**config.mk**
```make
export PLATFORM = asap7
export DESIGN_NAME = pipe_hazard_ctrl
export DESIGN_NICKNAME = d
export VERILOG_FILES = /design/src/rtl/pipe_hazard_ctrl.sv
export SDC_FILE = /design/constraint.sdc
export NUM_CORES = 1
export LEC_CHECK = 0
export BUFFER_PORTS_ARGS = -buffer_cell BUFx2_ASAP7_75t_R
export CAP_MARGIN = 5
export CORE_MARGIN = 3
export CORE_UTILIZATION = 35
export CORNER = TC
export DETAILED_ROUTE_END_ITERATION = 12
export HOLD_SLACK_MARGIN = 10.0
export PLACE_DENSITY = 0.62
export RECOVER_POWER = 50
export SETUP_SLACK_MARGIN = 10.0
export SLEW_MARGIN = 30
export SYNTH_ARGS = -nofsm -noshare
export SYNTH_HDL_FRONTEND = slang
export SYNTH_SLANG_ARGS = --single-unit
```
**constraint.sdc**
```tcl
# times in ps, capacitances in fF
create_clock -name clk_i -period 429 [get_ports clk_i]
set_input_delay 21.45 -clock clk_i [delete_from_list [all_inputs] [get_ports clk_i]]
set_output_delay 21.45 -clock clk_i [all_outputs]
set_load 0.5 [all_outputs]
```
**src/rtl/pipe_hazard_ctrl.sv**
```systemverilog
// Hazard/forwarding controller: tracks in-flight writers in a STAGES-deep scoreboard and
// produces forward selects, load-use stalls and redirect flushes for the decode stage.
module pipe_hazard_ctrl #(
    parameter int unsigned STAGES     = 3,
    parameter int unsigned LOAD_STAGE = 2,
    parameter bit          RF_BYPASS  = 1'b0,
    parameter int unsigned CNT_W      = 32,
    parameter int unsigned SEL_W      = $clog2(STAGES + 1)
) (
    input  logic             clk_i,
    input  logic             rst_i,
    input  logic             start_i,
    input  logic             id_valid_i,
    input  logic [4:0]       id_rs1_i,
    input  logic [4:0]       id_rs2_i,
    input  logic             id_use_rs1_i,
    input  logic             id_use_rs2_i,
    input  logic [4:0]       id_rd_i,
    input  logic             id_reg_write_i,
    input  logic             id_is_load_i,
    input  logic             id_redirect_i,
    input  logic             ex_redirect_i,
    output logic             stall_if_o,
    output logic             stall_id_o,
    output logic             flush_id_o,
    output logic             bubble_ex_o,
    output logic [SEL_W-1:0] fwd_rs1_sel_o,
    output logic [SEL_W-1:0] fwd_rs2_sel_o,
    output logic [CNT_W-1:0] stall_cnt_o,
    output logic [CNT_W-1:0] flush_cnt_o
);

    typedef struct packed {
        logic       valid;
        logic [4:0] rd;
        logic       reg_write;
        logic       is_load;
    } entry_t;

    entry_t           ent_q [1:STAGES];
    entry_t           ent_d [1:STAGES];
    logic [CNT_W-1:0] stall_cnt_q, stall_cnt_d;
    logic [CNT_W-1:0] flush_cnt_q, flush_cnt_d;

    logic [SEL_W-1:0] sel1, sel2;
    logic             hz1, hz2;
    logic             load_use;

    function automatic logic hit(entry_t e, logic [4:0] rs, logic use_rs, logic vld);
        return e.valid && e.reg_write && (e.rd == rs) && (rs != 5'd0) && use_rs && vld;
    endfunction

    function automatic logic avail(entry_t e, int unsigned k);
        return !e.is_load || (k >= LOAD_STAGE);
    endfunction

    function automatic logic [SEL_W-1:0] sel_of(entry_t e, int unsigned k);
        if (!avail(e, k) || (k == STAGES && RF_BYPASS))
            return '0;
        return SEL_W'(k);
    endfunction

    // Walk oldest to youngest so the youngest matching stage is the last one written.
    always_comb begin
        sel1 = '0;
        sel2 = '0;
        hz1  = 1'b0;
        hz2  = 1'b0;
        for (int unsigned i = 0; i < STAGES; i++) begin
            if (hit(ent_q[STAGES-i], id_rs1_i, id_use_rs1_i, id_valid_i)) begin
                hz1  = !avail(ent_q[STAGES-i], STAGES - i);
                sel1 = sel_of(ent_q[STAGES-i], STAGES - i);
            end
            if (hit(ent_q[STAGES-i], id_rs2_i, id_use_rs2_i, id_valid_i)) begin
                hz2  = !avail(ent_q[STAGES-i], STAGES - i);
                sel2 = sel_of(ent_q[STAGES-i], STAGES - i);
            end
        end
    end

    assign load_use = hz1 | hz2;

    always_comb begin
        stall_if_o    = 1'b0;
        stall_id_o    = 1'b0;
        flush_id_o    = 1'b0;
        bubble_ex_o   = 1'b0;
        fwd_rs1_sel_o = '0;
        fwd_rs2_sel_o = '0;
        ent_d         = ent_q;
        stall_cnt_d   = stall_cnt_q;
        flush_cnt_d   = flush_cnt_q;
        if (!rst_i) begin
            if (!start_i) begin
                stall_if_o = 1'b1;
                stall_id_o = 1'b1;
            end else begin
                fwd_rs1_sel_o = sel1;
                fwd_rs2_sel_o = sel2;
                if (ex_redirect_i) begin
                    flush_id_o  = 1'b1;
                    bubble_ex_o = 1'b1;
                end else if (load_use) begin
                    stall_if_o  = 1'b1;
                    stall_id_o  = 1'b1;
                    bubble_ex_o = 1'b1;
                end else if (id_redirect_i) begin
                    flush_id_o = 1'b1;
                end

                for (int unsigned k = 2; k <= STAGES; k++)
                    ent_d[k] = ent_q[k-1];
                ent_d[1] = bubble_ex_o ? '0
                         : {id_valid_i, id_rd_i, id_reg_write_i, id_is_load_i};

                if (stall_if_o && stall_cnt_q != '1)
                    stall_cnt_d = stall_cnt_q + 1'b1;
                if ((flush_id_o || bubble_ex_o) && flush_cnt_q != '1)
                    flush_cnt_d = flush_cnt_q + 1'b1;
            end
        end
    end

    always_ff @(posedge clk_i or posedge rst_i) begin
        if (rst_i) begin
            for (int unsigned k = 1; k <= STAGES; k++)
                ent_q[k] <= '0;
            stall_cnt_q <= '0;
            flush_cnt_q <= '0;
        end else begin
            ent_q       <= ent_d;
            stall_cnt_q <= stall_cnt_d;
            flush_cnt_q <= flush_cnt_d;
        end
    end

    assign stall_cnt_o = stall_cnt_q;
    assign flush_cnt_o = flush_cnt_q;

endmodule

```
**asap7_excerpts/config.mk**
```make
# From asap7/config.mk (excerpt)
# A value set with ?= is a default, which the design's own settings replace.
export DONT_USE_CELLS          = *x1p*_ASAP7* *xp*_ASAP7*
export DONT_USE_CELLS          += SDF* ICG*
export IO_PLACER_H             ?= M4
export IO_PLACER_V             ?= M5
export MIN_ROUTING_LAYER       ?= M2
export MIN_CLK_ROUTING_LAYER   ?= M4
export MAX_ROUTING_LAYER       ?= M7
```
**asap7_excerpts/tech.lef**
```lef
# From asap7/lef/asap7_tech_1x_201209.lef (excerpt)
LAYER M1
  TYPE ROUTING ;
  DIRECTION VERTICAL ;
  PITCH 0.036 ;
  WIDTH 0.018 ;
END M1
LAYER M2
  TYPE ROUTING ;
  DIRECTION HORIZONTAL ;
  WIDTH 0.018 ;
  PITCH 0.045 0.036 ;
END M2
LAYER M3
  TYPE ROUTING ;
  DIRECTION VERTICAL ;
  PITCH 0.036 ;
  WIDTH 0.018 ;
END M3
LAYER M4
  TYPE ROUTING ;
  DIRECTION HORIZONTAL ;
  PITCH 0.048 ;
  WIDTH 0.024 ;
END M4
LAYER M5
  TYPE ROUTING ;
  DIRECTION VERTICAL ;
  PITCH 0.048 ;
  WIDTH 0.024 ;
END M5
LAYER M6
  TYPE ROUTING ;
  DIRECTION HORIZONTAL ;
  PITCH 0.064 ;
  WIDTH 0.032 ;
END M6
LAYER M7
  TYPE ROUTING ;
  DIRECTION VERTICAL ;
  PITCH 0.064 ;
  WIDTH 0.032 ;
  TYPE ROUTING ;
  DIRECTION VERTICAL ;
END M7
# From asap7/lef/asap7sc7p5t_28_R_1x_220121a.lef (excerpt)
SITE asap7sc7p5t
  CLASS CORE ;
  SIZE 0.054 BY 0.270 ;
END asap7sc7p5t
```
**asap7_excerpts/setRC.tcl**
```tcl
# From asap7/setRC.tcl (excerpt)
# kohm/um and fF/um, for estimates until the routed wires are extracted.
set_layer_rc -layer M2 -resistance 4.62311E-02 -capacitance 1.84542E-01
set_layer_rc -layer M3 -resistance 3.63251E-02 -capacitance 1.53955E-01
set_layer_rc -layer M4 -resistance 2.03083E-02 -capacitance 1.89434E-01
set_layer_rc -layer M5 -resistance 1.93005E-02 -capacitance 1.71593E-01
set_layer_rc -layer M6 -resistance 1.18619E-02 -capacitance 1.76146E-01
set_layer_rc -layer M7 -resistance 1.25311E-02 -capacitance 1.47030E-01
set_wire_rc -signal -resistance 3.23151E-02 -capacitance 1.73323E-01
set_wire_rc -clock -resistance 5.13971E-02 -capacitance 1.44549E-01
```
**asap7_excerpts/cells.lib**
```liberty
/* Excerpt of the cell library that the flow read, with its values unchanged. It holds, for a
   selection of cell families, the type with the most total area after synthesis of the first run.
   Some cells of the worst setup path after layout of the first run are included. Some of that
   path's arcs have their delay table, in full. All files have the units and conditions of the
   first. Other cells, attributes and tables are omitted. */
/* asap7/lib/NLDM/asap7sc7p5t_AO_RVT_TT_nldm_211120.lib.gz */
library (asap7sc7p5t_AO_RVT_TT_nldm_211120) {
  delay_model : table_lookup;
  capacitive_load_unit (1,ff);
  leakage_power_unit : "1pW";
  time_unit : "1ps";
  voltage_unit : "1V";
  input_threshold_pct_fall : 50;
  input_threshold_pct_rise : 50;
  nom_temperature : 25;
  nom_voltage : 0.7;
  output_threshold_pct_fall : 50;
  output_threshold_pct_rise : 50;
  slew_lower_threshold_pct_fall : 10;
  slew_lower_threshold_pct_rise : 10;
  slew_upper_threshold_pct_fall : 90;
  slew_upper_threshold_pct_rise : 90;
  operating_conditions (PVT_0P7V_25C) {
    process : 1;
    temperature : 25;
    voltage : 0.7;
  }
  lu_table_template (delay_template_7x7_x1) {
    variable_1 : input_net_transition;
    variable_2 : total_output_net_capacitance;
  }
  cell (AO21x2_ASAP7_75t_R) {
    area : 0.10206;
    pin (Y) {
      direction : output;
      function : "(A1 * A2) + (B)";
      timing () {
        related_pin : "A1";
        timing_sense : positive_unate;
        timing_type : combinational;
        cell_fall (delay_template_7x7_x1) {
          index_1 ("5, 10, 20, 40, 80, 160, 320");
          index_2 ("1.44, 2.88, 5.76, 11.52, 23.04, 46.08, 92.16");
          values ( \
            "24.2869, 27.7812, 33.5188, 43.5906, 62.6349, 100.13, 174.899", \
            "25.6917, 29.1681, 34.9186, 45.0047, 64.0458, 101.542, 176.311", \
            "28.9825, 32.4551, 38.2093, 48.3022, 67.3462, 104.846, 179.63", \
            "35.1656, 38.66, 44.4161, 54.5548, 73.5718, 111.081, 185.851", \
            "44.5791, 48.2551, 54.2084, 64.4383, 83.5897, 121.102, 195.862", \
            "57.4978, 61.4716, 67.5228, 78.0676, 97.2472, 134.912, 209.729", \
            "75.2702, 79.7476, 86.4822, 97.1886, 116.34, 153.848, 228.79" \
          );
        }
      }
    }
    pin (A1) {
      direction : input;
      capacitance : 0.556339;
    }
    pin (A2) {
      direction : input;
      capacitance : 0.5718;
    }
    pin (B) {
      direction : input;
      capacitance : 0.572446;
    }
  }
  cell (AOI21x1_ASAP7_75t_R) {
    area : 0.11664;
    leakage_power () {
      value : 126.959;
    }
    pin (Y) {
      direction : output;
      function : "(!A1 * !B) + (!A2 * !B)";
    }
    pin (A1) {
      direction : input;
      capacitance : 1.11252;
    }
    pin (A2) {
      direction : input;
      capacitance : 0.963289;
    }
    pin (B) {
      direction : input;
      capacitance : 1.13437;
    }
  }
}
/* asap7/lib/NLDM/asap7sc7p5t_INVBUF_RVT_TT_nldm_220122.lib.gz */
library (asap7sc7p5t_INVBUF_RVT_TT_nldm_211120) {
  cell (INVx1_ASAP7_75t_R) {
    area : 0.04374;
    leakage_power () {
      value : 51.1588;
    }
    pin (Y) {
      direction : output;
      function : "!A";
    }
    pin (A) {
      direction : input;
      capacitance : 0.619928;
    }
  }
}
/* asap7/lib/NLDM/asap7sc7p5t_SEQ_RVT_TT_nldm_220123.lib */
library (asap7sc7p5t_SEQ_RVT_TT_nldm_220123) {
  lu_table_template (delay_template_7x7) {
    variable_1 : input_net_transition;
    variable_2 : total_output_net_capacitance;
  }
  cell (DFFASRHQNx1_ASAP7_75t_R) {
    area : 0.37908;
    leakage_power () {
      value : 288.555;
    }
    pin (QN) {
      direction : output;
      function : "IQN";
      timing () {
        related_pin : "CLK";
        timing_sense : non_unate;
        timing_type : rising_edge;
        cell_fall (delay_template_7x7) {
          index_1 ("5, 10, 20, 40, 80, 160, 320");
          index_2 ("0.72, 1.44, 2.88, 5.76, 11.52, 23.04, 46.08");
          values ( \
            "52.3163, 58.133, 67.2161, 80.6453, 102.26, 141.037, 216.121", \
            "54.0278, 59.8579, 68.9454, 82.3745, 103.994, 142.767, 217.848", \
            "57.3852, 63.2169, 72.3062, 85.7377, 107.359, 146.133, 221.215", \
            "63.0432, 68.8819, 77.9739, 91.4094, 113.046, 151.79, 226.828", \
            "71.2421, 77.1001, 86.1947, 99.6339, 121.274, 160.028, 235.072", \
            "82.509, 88.3227, 97.4044, 110.844, 132.466, 171.227, 246.26", \
            "97.6352, 103.419, 112.47, 125.896, 147.549, 186.348, 261.403" \
          );
        }
      }
    }
    pin (CLK) {
      direction : input;
      capacitance : 0.462899;
    }
    pin (D) {
      direction : input;
      capacitance : 0.561679;
    }
    pin (RESETN) {
      direction : input;
      capacitance : 0.73979;
    }
    pin (SETN) {
      direction : input;
      capacitance : 1.07945;
    }
    ff (IQN,IQNN) {
      clear : "!SETN";
      clocked_on : "CLK";
      next_state : "!D";
      preset : "!RESETN";
    }
  }
}
/* asap7/lib/NLDM/asap7sc7p5t_SIMPLE_RVT_TT_nldm_211120.lib.gz */
library (asap7sc7p5t_SIMPLE_RVT_TT_nldm_211120) {
  cell (OR3x1_ASAP7_75t_R) {
    area : 0.08748;
    leakage_power () {
      value : 98.7865;
    }
    pin (Y) {
      direction : output;
      function : "(A) + (B) + (C)";
    }
    pin (A) {
      direction : input;
      capacitance : 0.591509;
    }
    pin (B) {
      direction : input;
      capacitance : 0.553062;
    }
    pin (C) {
      direction : input;
      capacitance : 0.553348;
    }
  }
  cell (XNOR2x2_ASAP7_75t_R) {
    area : 0.16038;
    leakage_power () {
      value : 236.537;
    }
    pin (Y) {
      direction : output;
      function : "(A * B) + (!A * !B)";
    }
    pin (A) {
      direction : input;
      capacitance : 0.972655;
    }
    pin (B) {
      direction : input;
      capacitance : 0.940348;
    }
  }
}
```
* Use of the excerpt's cells after synthesis of the first run
Instances and area:
- DFFASRHQNx1 | count 86, area 32.601 sq um
- XNOR2x2 | count 36, area 5.774 sq um
- INVx1 | count 71, area 3.106 sq um
- OR3x1 | count 31, area 2.712 sq um
- AOI21x1 | count 16, area 1.866 sq um
- AO21x2 | count 2, area 0.204 sq um
- other types (25) | count 215, area 24.057 sq um
- all cells | count 457, area 70.319 sq um

* Cell delays on the worst setup path of the routed design of the first run
Extracted parasitics: loads include the wires, and delays are computed at the effective capacitance, not at the whole load.
Start of the path: path kind register to output, launch clock arrival 65.4 ps
Arc by arc:
- DFFASRHQNx1 | timing arc CLK -> QN, transitions rise -> fall, input wire delay 0.0 ps, slew at the input 27.3 ps, load 5.02 fF, cell delay 84.1 ps
- XNOR2x1 | timing arc A -> Y, transitions fall -> fall, input wire delay 0.5 ps, slew at the input 54.4 ps, load 0.90 fF, cell delay 31.2 ps
- OR4x1 | timing arc B -> Y, transitions fall -> fall, input wire delay 0.1 ps, slew at the input 17.0 ps, load 0.66 fF, cell delay 36.5 ps
- OR5x1 | timing arc D -> Y, transitions fall -> fall, input wire delay 0.1 ps, slew at the input 13.3 ps, load 1.50 fF, cell delay 51.3 ps
- AO21x2 | timing arc A1 -> Y, transitions fall -> fall, input wire delay 0.2 ps, slew at the input 22.4 ps, load 6.74 fF, cell delay 40.0 ps
- AO21x2 | timing arc A2 -> Y, transitions fall -> fall, input wire delay 0.5 ps, slew at the input 31.0 ps, load 5.68 fF, cell delay 39.4 ps
- INVx1 | timing arc A -> Y, transitions fall -> rise, input wire delay 2.0 ps, slew at the input 29.7 ps, load 0.61 fF, cell delay 12.9 ps
- BUFx2 | timing arc A -> Y, transitions rise -> rise, input wire delay 0.1 ps, slew at the input 13.8 ps, load 0.93 fF, cell delay 19.0 ps
End of the path: arrival time 383.3 ps, required time 407.5 ps, slack 24.3 ps

==> results of run 1 <==
[worst max-delay path: cells and delay by family (launching register included)]
family,cells,cell delay (ps)
buf+inv,2,32
flops,1,84
xor+xnor,1,31
compound gates,2,79
simple gates,2,88
[sequential cells by signal, summed over array words and instances (netlist names)]
name,cells
flush_cnt_o,32
stall_cnt_o,32
ent_q,22
[power by group through the flow]
stage / sequential (mW) / clock [mW] / combinational (mW)
detailed placement: 0.228 / 0 / 0.115
global route: 0.225 / 0.168 / 0.124
floorplan: 0.228 / 0 / 0.0827
CTS: 0.223 / 0.161 / 0.118
finish: 0.223 / 0.158 / 0.117
global placement: 0.228 / 0 / 0.113
[final timing paths]
kind	start	end	slack [ps]
min in group asynchronous	rst_i	ent_q[16]	37
max reg2reg	ent_q[18]	stall_cnt_o[15]	29
min reg2reg	stall_cnt_o[31]	stall_cnt_o[31]	60
min	id_rd_i[0]	ent_q[18]	17
max	ent_q[18]	bubble_ex_o	24
max in group asynchronous	rst_i	flush_cnt_o[10]	280
[what timing repair did]
action                     4_1_cts  5_1_grt
resized for setup                0        2
hold buffers                    20        0
hold endpoints to repair        17        0
setup endpoints to repair        0       12
setup buffers                    0        1
[cell families (layout without fill, tap and decap cells)]
kind of cell | Yosys count | in the layout | share of synthesized area [%]
and+or+nand+nor | 154 | 154 | 20.9
AOI/OAI and AO/OA | 62 | 63 | 10.2
xor gates and xnor gates | 72 | 72 | 16.7
other | 1 | 86 | 0.0622
DFF | 86 | 86 | 46.4
buffers and inverters | 82 | 213 | 5.70
[final cells by class]
class                      instances  area [µm²]  share of cell area, %
tap                              102        2.97                   3.40
tie                               86        3.76                   4.30
timing repair buffer             126        9.29                   10.6
inverter                          71        3.11                   3.55
multi-input combinational        289        33.8                   38.7
clock buffer                      13        1.60                   1.84
clock inverter                     3       0.277                  0.317
sequential                        86        32.6                   37.3
[per-layer routing]
metal | wire, µm | up-vias
M1 | - | 1855
M2 | 588 | 2751
M3 | 830 | 275
M4 | 149 | 68
M5 | 72 | 2
M6 | 0 | 0
M7 | 0 | -
[metrics by stage]
step	worst slack, ps	hold WS [ps]	power (mW)	instances	area, µm²
after global routing	9.49	12.9	0.516	776	87.4
after global placement	23.4	33.2	0.341	738	83.9
after CTS	13.3	14.2	0.502	774	87.3
after floorplan	47.1	40.3	0.310	542	74.0
after detailed placement	11.9	33.7	0.343	738	83.9
final	24.3	16.6	0.498	776	87.4
[cells in the final DEF, fill, tap and decap left out, drive strengths merged, types with 13 or more instances in the layout]
cell / Yosys / routed
OR3: 31 / 31
TIEHI: 1 / 86
AND3: 21 / 21
BUF: 11 / 139
AND2: 19 / 19
INV: 71 / 74
XOR2: 21 / 21
NAND2: 16 / 16
OR4: 25 / 25
OR5: 13 / 13
OAI21: 15 / 15
XNOR2: 51 / 51
AOI21: 16 / 16
DFFASRHQN: 86 / 86
==> impl_results.md, run 1 <==
* Synthesized area per cell at 0.154 µm²
* Clk_skew at 4.93 ps
* Final hold vios at 0
* Dominant synthesized flop cell: DFFASRHQNx1
* Yosys Warn Count at 1
* Pre-antenna DRT Iters at 4
* Max incr delay on CP at 84 ps
* Synth top area share at 46.4%
* Async SR Flop Fraction at 100%
* Reg clk slew, reported paths at 27 ps
* M2 global-route usage at about a tenth
* Slew @ Worst Pin at 227 ps
* Synth Instances at 457
* Tmin final at 405 ps
* Critical path, cell by cell: XNOR2x1, OR4x1, OR5x1, AO21x2, AO21x2, INVx1, BUFx2
* Largest cells by area after synthesis: DFFASRHQNx1 46%, XNOR2x2 8.2%, XOR2x2 4.8%
* Fraction of power consumed by sequential logic at 44.8%
* Peak VDD IR at 1.67 mV
* Yosys cell types at 31
* Logic pwr share at 23.5%
* Clock power frac at 31.6%
* Setup violations, final at 0
* Final Core Density at 44.9%
* Largest net degree at the start of global routing at 52
* Arr. time, crit path at 383 ps
* Remaining DRCs at 0
* Int Power at ~0.33 mW
* Fraction of layout cells with a size suffix above 1 at 36.5%
* WL final at 1640 µm
* Register bit total from synthesis at between 80 and 90
* Worst hold path cell count at 4
* Sink Count at 86
* Vias in the first global route at 4610
* Reg2Reg Depth at 9
* M3 Resource Use GR at 9.90%
* Slew Limit Fails at 0
* Post-DRT Antenna Nets at 0
* NumNets Final at 694
* Core Footprint at 195 µm²
* Outcome: completed
* Psw at around 0.16 mW
* Slowest-stage cell, CP: DFFASRHQNx1
* Vias at between 4k and 5k
* Die Height at approximately 20 µm
* Post-DR vias/cell at 6.38
* Die area at 407 µm²
* Most common cell in the netlist: DFFASRHQNx1
* Placed wire-length estimate at between 1000 and 1500 µm
* Max Freq at 2470 MHz
* Crit-path max FO at 9
* Fin crit share at between 90% and 100%
* Global-route wire length before repair at roughly 2500 µm
* Hold/Removal Path Class: input port to flop
* Worst slew margin at between 20% and 30%
* Gr busiest metal: M3
* Mapped Area at between 70 and 80 µm²
* Port-buffer cells at 96
* CP most frequent cell: AO21x2
* Setup_tns at 0 ps
* DRT iter0 DRCs at 83
* RSZ-0062 raised after global routing: yes
* Critical path class: flop to output pin
* Most instantiated cells after synthesis: 86 x DFFASRHQNx1, 71 x INVx1, 36 x XNOR2x2, 31 x OR3x1, 25 x OR4x1
* Tot GR Track Use at 4.76%
* Synth area leader: DFFASRHQNx1
* Leakage power at 66.8 nW
* Net Sw Frac at 32.7%
* IO Count at 97
* Fill count at between 900 and 1k
* GRT M4 Usage at about 1.8%
* Setup crit end kind: output pin
* Antenna diodes at 0
* Sequential share of the synthesized area at 46.4%
* Layout area overhead at 24.3%
* Wirelength per Cell at approximately 2.1 µm
* Worst-skew pair later-pin latency at between 60 and 70 ps
* Power Dens Cells at 5700 nW/µm²
* Root Driver: BUFx4
* Gpl congestion at 0.559
* Die X at 20.2 µm
* TritonCTS buffer count at 9
* CTS Buffer Depth at 2
* Site Rows at approximately 50
* CP required at 408 ps
* CTS H-tree lvls at 3
* Max-Cap Viols at 0
* CTS tree: built
* CP Launch Type: flop
* Initial Util at between 30% and 40%
* Overflow after GRT at 0
(Power assumes the default switching activity.)
==> run 2: changes to the inputs <==
--- a/config.mk
+++ b/config.mk
@@ -14,6 +14,7 @@
 export HOLD_SLACK_MARGIN = 10.0
 export PLACE_DENSITY = 0.62
 export RECOVER_POWER = 50
+export REMOVE_ABC_BUFFERS = 1
 export SETUP_SLACK_MARGIN = 10.0
 export SLEW_MARGIN = 30
 export SYNTH_ARGS = -nofsm -noshare
==> run 2 against run 1 <==
  * Non-clock buffer count is 7 higher
  * Clock power is 13% lower
  * Setup slack worse by 5.0 ps
  * Flip-flop and latch count stayed put
  * Sequential power hardly changed
  * Utilization is 0.12 points higher
  * Critical path depth is 1 higher
  * Critical endpoint is now flush_cnt_o[21]
==> impl_results.md, run 2 (same netlist as run 1, synthesis figures left out) <==
* Outcome: completed (unchanged)
* Most frequent cells in the layout: 120 x BUFx2, 86 x DFFASRHQNx1, 86 x TIEHIx1 (unchanged)
* Remaining DRCs at 0 (unchanged)
* Core Footprint at 195 µm² (unchanged)
* Commonest non-fill, non-tap cell in the layout: BUFx2 (unchanged)
* Critical path, cell by cell: XNOR2x1, OR4x1, OR5x1, AO21x2, AO21x2, BUFx6f, OR4x1, XNOR2x2 (was XNOR2x1, OR4x1, OR5x1, AO21x2, AO21x2, INVx1, BUFx2)
* R2R Path Start: ent_q[22] (was ent_q[18])
* Post-CTS setup buffer count at 0 (unchanged)
* CP Launch Type: flop (unchanged)
* Min Hold Slack at 14.1 ps (was 16.6 ps)
* Port-buffer cells at 96 (unchanged)
* Max incr delay on CP at 72 ps (was 84 ps)
* Reg clk slew, reported paths at 30 ps (was 27 ps)
* Fraction of layout cells with a size suffix above 1 at 36.9% (was 36.5%)
* Arr. time, crit path at 460 ps (was 383 ps)
* Fin crit share at 95.5% (was 94.3%)
* Placed wire-length estimate at 1320 µm (was 1300 µm)
* DRT iter0 DRCs at 102 (was 83)
* Crit-path max FO at 17 (was 9)
* WL final at 1650 µm (was 1640 µm)
* CTS Hold Bufs at 20 (unchanged)
* TritonCTS buffer count at 9 (unchanged)
* Wirelength per Cell at 2.11 µm (about the same)
* Clk_skew at 6.12 ps (was 4.93 ps)
* Vias in the first global route at 4630 (was 4610)
* Slew @ Worst Pin at 200 ps (was 227 ps)
* Crit. Startpoint: ent_q[22] (was ent_q[18])
* Vias at 4948 (was 4951)
* Sink Count at 86 (unchanged)
* Power Dens Cells at 5480 nW/µm² (was 5700 nW/µm²)
* Overflow after GRT at 0 (unchanged)
* Global-route wire length before repair at 2530 µm (was 2480 µm)
* Final Core Density at 45.0% (was 44.9%)
* Final hold vios at 0 (unchanged)
* Slowest-stage cell, CP: DFFASRHQNx1 (unchanged)
* Cts repair resizes at 0 (unchanged)
* Die area at 407 µm² (unchanged)
* Gpl congestion at 0.547 (was 0.559)
* Worst path top cell family by delay: simple AND/OR/NAND/NOR gates (unchanged)
* Final Cell Area at 87.6 µm² (was 87.4 µm²)
* Worst slew margin at 37.4% (was 29.0%)
* Layout area overhead at 24.6% (was 24.3%)
* Antenna diodes at 0 (unchanged)
* Post-DR vias/cell at 6.33 (was 6.38)
* IO Count at 97 (unchanged)
* Pre-antenna DRT Iters at 4 (unchanged)
* Hold/Removal Path Class: input port to flop (unchanged)
* Die Height at 20.2 µm (unchanged)
* Hold Path Origin: id_rd_i[4] (was id_rd_i[0])
* Setup_tns at 0 ps (unchanged)
* RSZ-0062 raised after global routing: no (was yes)
* Initial Util at 36.1% (unchanged)
* Slew Limit Fails at 0 (unchanged)
* CTS Buffer Depth at 2 (unchanged)
* Root Driver: BUFx4 (unchanged)
* Post-DRT Antenna Nets at 0 (unchanged)
* Max-Cap Viols at 0 (unchanged)
* Leakage power at 67.3 nW (was 66.8 nW)
* Site Rows at 51 (unchanged)
* NumNets Final at 700 (was 694)
* CTS H-tree lvls at 3 (unchanged)
* Tot GR Track Use at 4.85% (was 4.76%)
* Max Freq at 2440 MHz (was 2470 MHz)
* Peak VDD IR at 1.41 mV (was 1.67 mV)
* Die X at 20.2 µm (unchanged)
* Tmin final at 410 ps (was 405 ps)
* CTS tree: built (unchanged)
* Setup violations, final at 0 (unchanged)
* Worst-skew pair later-pin latency at 67 ps (was 66 ps)
* Post-DP Area at 84.7 µm² (was 83.9 µm²)
* Largest net degree at the start of global routing at 47 (was 52)
* CP required at 479 ps (was 408 ps)
* Worst path buffer plus inverter count at 1 (was 2)
* Setup crit end kind: flop (was output pin)
* Critical path class: flop to flop (was flop to output pin)
[run 2: layer usage]
| layer | track usage [%] | part of all wire (%) | wire length (µm) | vias up |
|---|---|---|---|---|
| M5 | 2.22 | 5.8 | 96 | 0 |
| M2 | 10.0 | 37 | 611 | 2805 |
| M7 | 0 | 0 | 0 | - |
| M3 | 9.53 | 48 | 785 | 218 |
| M1 | - | - | - | 1862 |
| M4 | 1.97 | 9.4 | 155 | 63 |
| M6 | 0 | 0 | 0 | 0 |
[run 2: final cells by class]
type / instances / area (µm²)
inverters: 71 / 3.11
fillers: 999 / 107
repair buffers: 133 / 9.96
clock inverters: 6 / 0.569
clock buffers: 10 / 0.991
well taps: 102 / 2.97
tie cells: 86 / 3.76
multi-input cells: 288 / 33.7
flip-flops and latches: 86 / 32.6
[run 2: path summary, 6_finish.rpt]
check | to | slack (ps) | cells past startpoint
hold reg to reg | ent_q[7] | 58 | 1
min in group asynchronous | ent_q[5] | 68 | 5
hold / removal | ent_q[22] | 14 | 4
max in group asynchronous | stall_cnt_o[22] | 269 | 5
setup reg to reg | flush_cnt_o[21] | 19 | 8
setup / recovery | flush_cnt_o[21] | 19 | 8
[run 2: worst min-delay path, stage by stage]
cell and delay (ps):
BUFx2 15, BUFx2 17, BUFx2 17, OA211x2 30
[run 2: power by group]
group / switching [mW] / internal (mW) / total, mW
Combinational: 0.0559 / 0.0654 / 0.121
Clock: 0.0897 / 0.0481 / 0.138
Sequential: 0.0221 / 0.199 / 0.221
[run 2: stage by stage]
| step | total power [mW] | std cells | worst slack (ps) |
|---|---|---|---|
| final | 0.480 | 782 | 19.2 |
| after detailed placement | 0.346 | 746 | 30.7 |
| after global placement | 0.344 | 746 | 35.4 |
| after global routing | 0.499 | 782 | 11.1 |
| after floorplan | 0.309 | 531 | -383 |
| after CTS | 0.485 | 782 | 23.7 |
==> run 3: changes to the inputs <==
--- a/config.mk
+++ b/config.mk
@@ -5,14 +5,14 @@
 export SDC_FILE = /design/constraint.sdc
 export NUM_CORES = 1
 export LEC_CHECK = 0
-export BUFFER_PORTS_ARGS = -buffer_cell BUFx2_ASAP7_75t_R
 export CAP_MARGIN = 5
 export CORE_MARGIN = 3
 export CORE_UTILIZATION = 35
 export CORNER = TC
 export DETAILED_ROUTE_END_ITERATION = 12
+export DONT_BUFFER_PORTS = 1
 export HOLD_SLACK_MARGIN = 10.0
-export PLACE_DENSITY = 0.62
+export PLACE_DENSITY = 0.57
 export RECOVER_POWER = 50
 export REMOVE_ABC_BUFFERS = 1
 export SETUP_SLACK_MARGIN = 10.0
==> run 3 against run 2 <==
  * Total power shrank 2.8%
  * Critical path depth is the same
  * Sequential share of layout area grew 2.8 points
  * Register-to-register slack gained 4 ps
  * Non-clock buffer count shrank 84
  * Worst hold slack gained 1.5 ps
  * Global-route usage is essentially flat
  * Clock-buffer cell count is the same
  * Die area is the same
  * Sequential power is essentially flat
  * Maximum frequency grew 1.0%
  * Largest cell class unchanged
==> impl_results.md, run 3 (same netlist as run 1, synthesis figures left out) <==
* Outcome: completed (unchanged)
* Leakage power at 57.4 nW (was 67.3 nW)
* Crit-path max FO at 8 (was 17)
* Sink Count at 86 (unchanged)
* Post-DP Area at 77.4 µm² (was 84.7 µm²)
* Die X at 20.2 µm (unchanged)
* RSZ-0062 raised after global routing: no (unchanged)
* Vias in the first global route at 4256 (was 4630)
* Routed M3 length at 740 µm (was 785 µm)
* Overflow after GRT at 0 (unchanged)
* Fin crit share at 94.5% (was 95.5%)
* Pre-antenna DRT Iters at 2 (was 4)
* IO Count at 97 (unchanged)
* CP Launch Type: flop (unchanged)
* Tmin final at 406 ps (was 410 ps)
* Arr. time, crit path at 454 ps (was 460 ps)
* Vias at 4675 (was 4948)
* DRT iter0 DRCs at 126 (was 102)
* Post-DR vias/cell at 6.70 (was 6.33)
* Site Rows at 51 (unchanged)
* Layout area overhead at 15.8% (was 24.6%)
* Reg clk slew, reported paths at 28 ps (was 30 ps)
* DRT M2 WL at 610 µm (was 611 µm)
* CP required at 477 ps (was 479 ps)
* Setup violations, final at 0 (unchanged)
* Power Dens Cells at 5730 nW/µm² (was 5480 nW/µm²)
* Initial Util at 36.1% (unchanged)
* Die area at 407 µm² (unchanged)
* Global-route wire length before repair at 2490 µm (was 2530 µm)
* Max-Cap Viols at 0 (unchanged)
* Remaining DRCs at 0 (unchanged)
* CTS Buffer Depth at 2 (unchanged)
* Post-DRT Antenna Nets at 0 (unchanged)
* Worst slew margin at 15.2% (was 37.4%)
* Max Freq at 2470 MHz (was 2440 MHz)
* Setup crit end kind: flop (unchanged)
* Die Height at 20.2 µm (unchanged)
* CTS H-tree lvls at 3 (unchanged)
* Placed wire-length estimate at 1280 µm (was 1320 µm)
* Gpl congestion at 0.545 (was 0.547)
* Most frequent cells in the layout: 86 x DFFASRHQNx1, 86 x TIEHIx1, 71 x INVx1 (was 120 x BUFx2, 86 x DFFASRHQNx1, 86 x TIEHIx1)
* Min Hold Slack at 15.6 ps (was 14.1 ps)
* CTS tree: built (unchanged)
* Peak VDD IR at 1.35 mV (was 1.41 mV)
* Worst-skew pair later-pin latency at 66 ps (was 67 ps)
* Placed Cells at 647 (was 746)
* Largest net degree at the start of global routing at 61 (was 47)
* M4 wire length at 180 µm (was 155 µm)
* Layout Cells excl Fill at 698 (was 782)
* Wirelength per Cell at 2.36 µm (was 2.11 µm)
* Slew @ Worst Pin at 271 ps (was 200 ps)
* Fraction of layout cells with a size suffix above 1 at 28.2% (was 36.9%)
* Critical path class: flop to flop (unchanged)
* WL final at 1650 µm (about the same)
* NumNets Final at 616 (was 700)
* Final Cell Area at 81.5 µm² (was 87.6 µm²)
* Tot GR Track Use at 4.86% (was 4.85%)
* Antenna diodes at 0 (unchanged)
* Slew Limit Fails at 0 (unchanged)
* Hold/Removal Path Class: input port to flop (unchanged)
* Port-buffer cells at 0 (was 96)
* Core Footprint at 195 µm² (unchanged)
* Final hold vios at 0 (unchanged)
* Total power at 0.467 mW (was 0.480 mW)
* Root Driver: BUFx4 (unchanged)
* Clk_skew at 5.25 ps (was 6.12 ps)
* TritonCTS buffer count at 9 (unchanged)
==> run 3: worst max-delay path, stage by stage, from the launching register on <==
cell         delay, ps
DFFASRHQNx1         82
XNOR2x1             30
OR4x1               38
OR5x1               54
BUFx3               27
AOI221x1            48
NAND2x2             31
OR4x1               44
XNOR2x2             30
==> run 3: final cells by class <==
cell class                      instances  area (µm²)
Multi-Input combinational cell        288        33.7
Fill cell                             967         113
Tie cell                               86        3.76
Inverter                               71        3.11
Clock buffer                           10       0.991
Sequential cell                        86        32.6
Clock inverter                          6       0.569
Timing Repair Buffer                   49        3.78
Tap cell                              102        2.97
==> run 3: timing repair <==
| item | CTS | global route |
|---|---|---|
| gates resized for setup | 0 | 1 |
| endpoints found under the setup margin | 0 | 1 |
| hold buffers | 33 | 0 |
| setup buffers | 0 | 2 |
| endpoints found under the hold margin | 54 | 0 |
==> run 3: power breakdown <==
group	switching [mW]	total [mW]	internal [mW]	leakage (nW)
Sequential	0.0215	0.220	0.199	14.6
Clock	0.0894	0.137	0.0480	1.83
Combinational	0.0508	0.109	0.0581	41.0
Total	0.162	0.467	0.305	57.4
==> run 3: per-layer routing <==
layer / up-vias / GRT usage (%) / part of all wire [%]
M6: 0 / 0 / 0
M1: 1694 / - / -
M2: 2686 / 10.2 / 37
M4: 70 / 2.50 / 11
M7: - / 0 / 0
M3: 225 / 8.92 / 45
M5: 0 / 2.33 / 6.9
==> run 3: per-stage QoR <==
stage,TNS (ps),worst slack (ps),util [%]
2_1_floorplan,-21089,-383,-
3_3_place_gp,0,31.4,39.7
3_5_place_dp,0,30.0,39.7
4_1_cts,0,17.0,41.7
5_1_grt,0,13.5,41.8
6_report,0,23.5,41.8
==> run 3: path summary, 6_finish.rpt <==
kind | from | slack [ps] | end | depth (start not counted)
max | ent_q[22] | 23 | stall_cnt_o[23] | 8
max reg2reg | ent_q[22] | 23 | stall_cnt_o[23] | 8
min in group asynchronous | rst_i | 69 | ent_q[4] | 3
max in group asynchronous | rst_i | 252 | flush_cnt_o[0] | 3
min reg2reg | ent_q[7] | 58 | ent_q[7] | 1
min | ex_redirect_i | 16 | stall_cnt_o[31] | 5
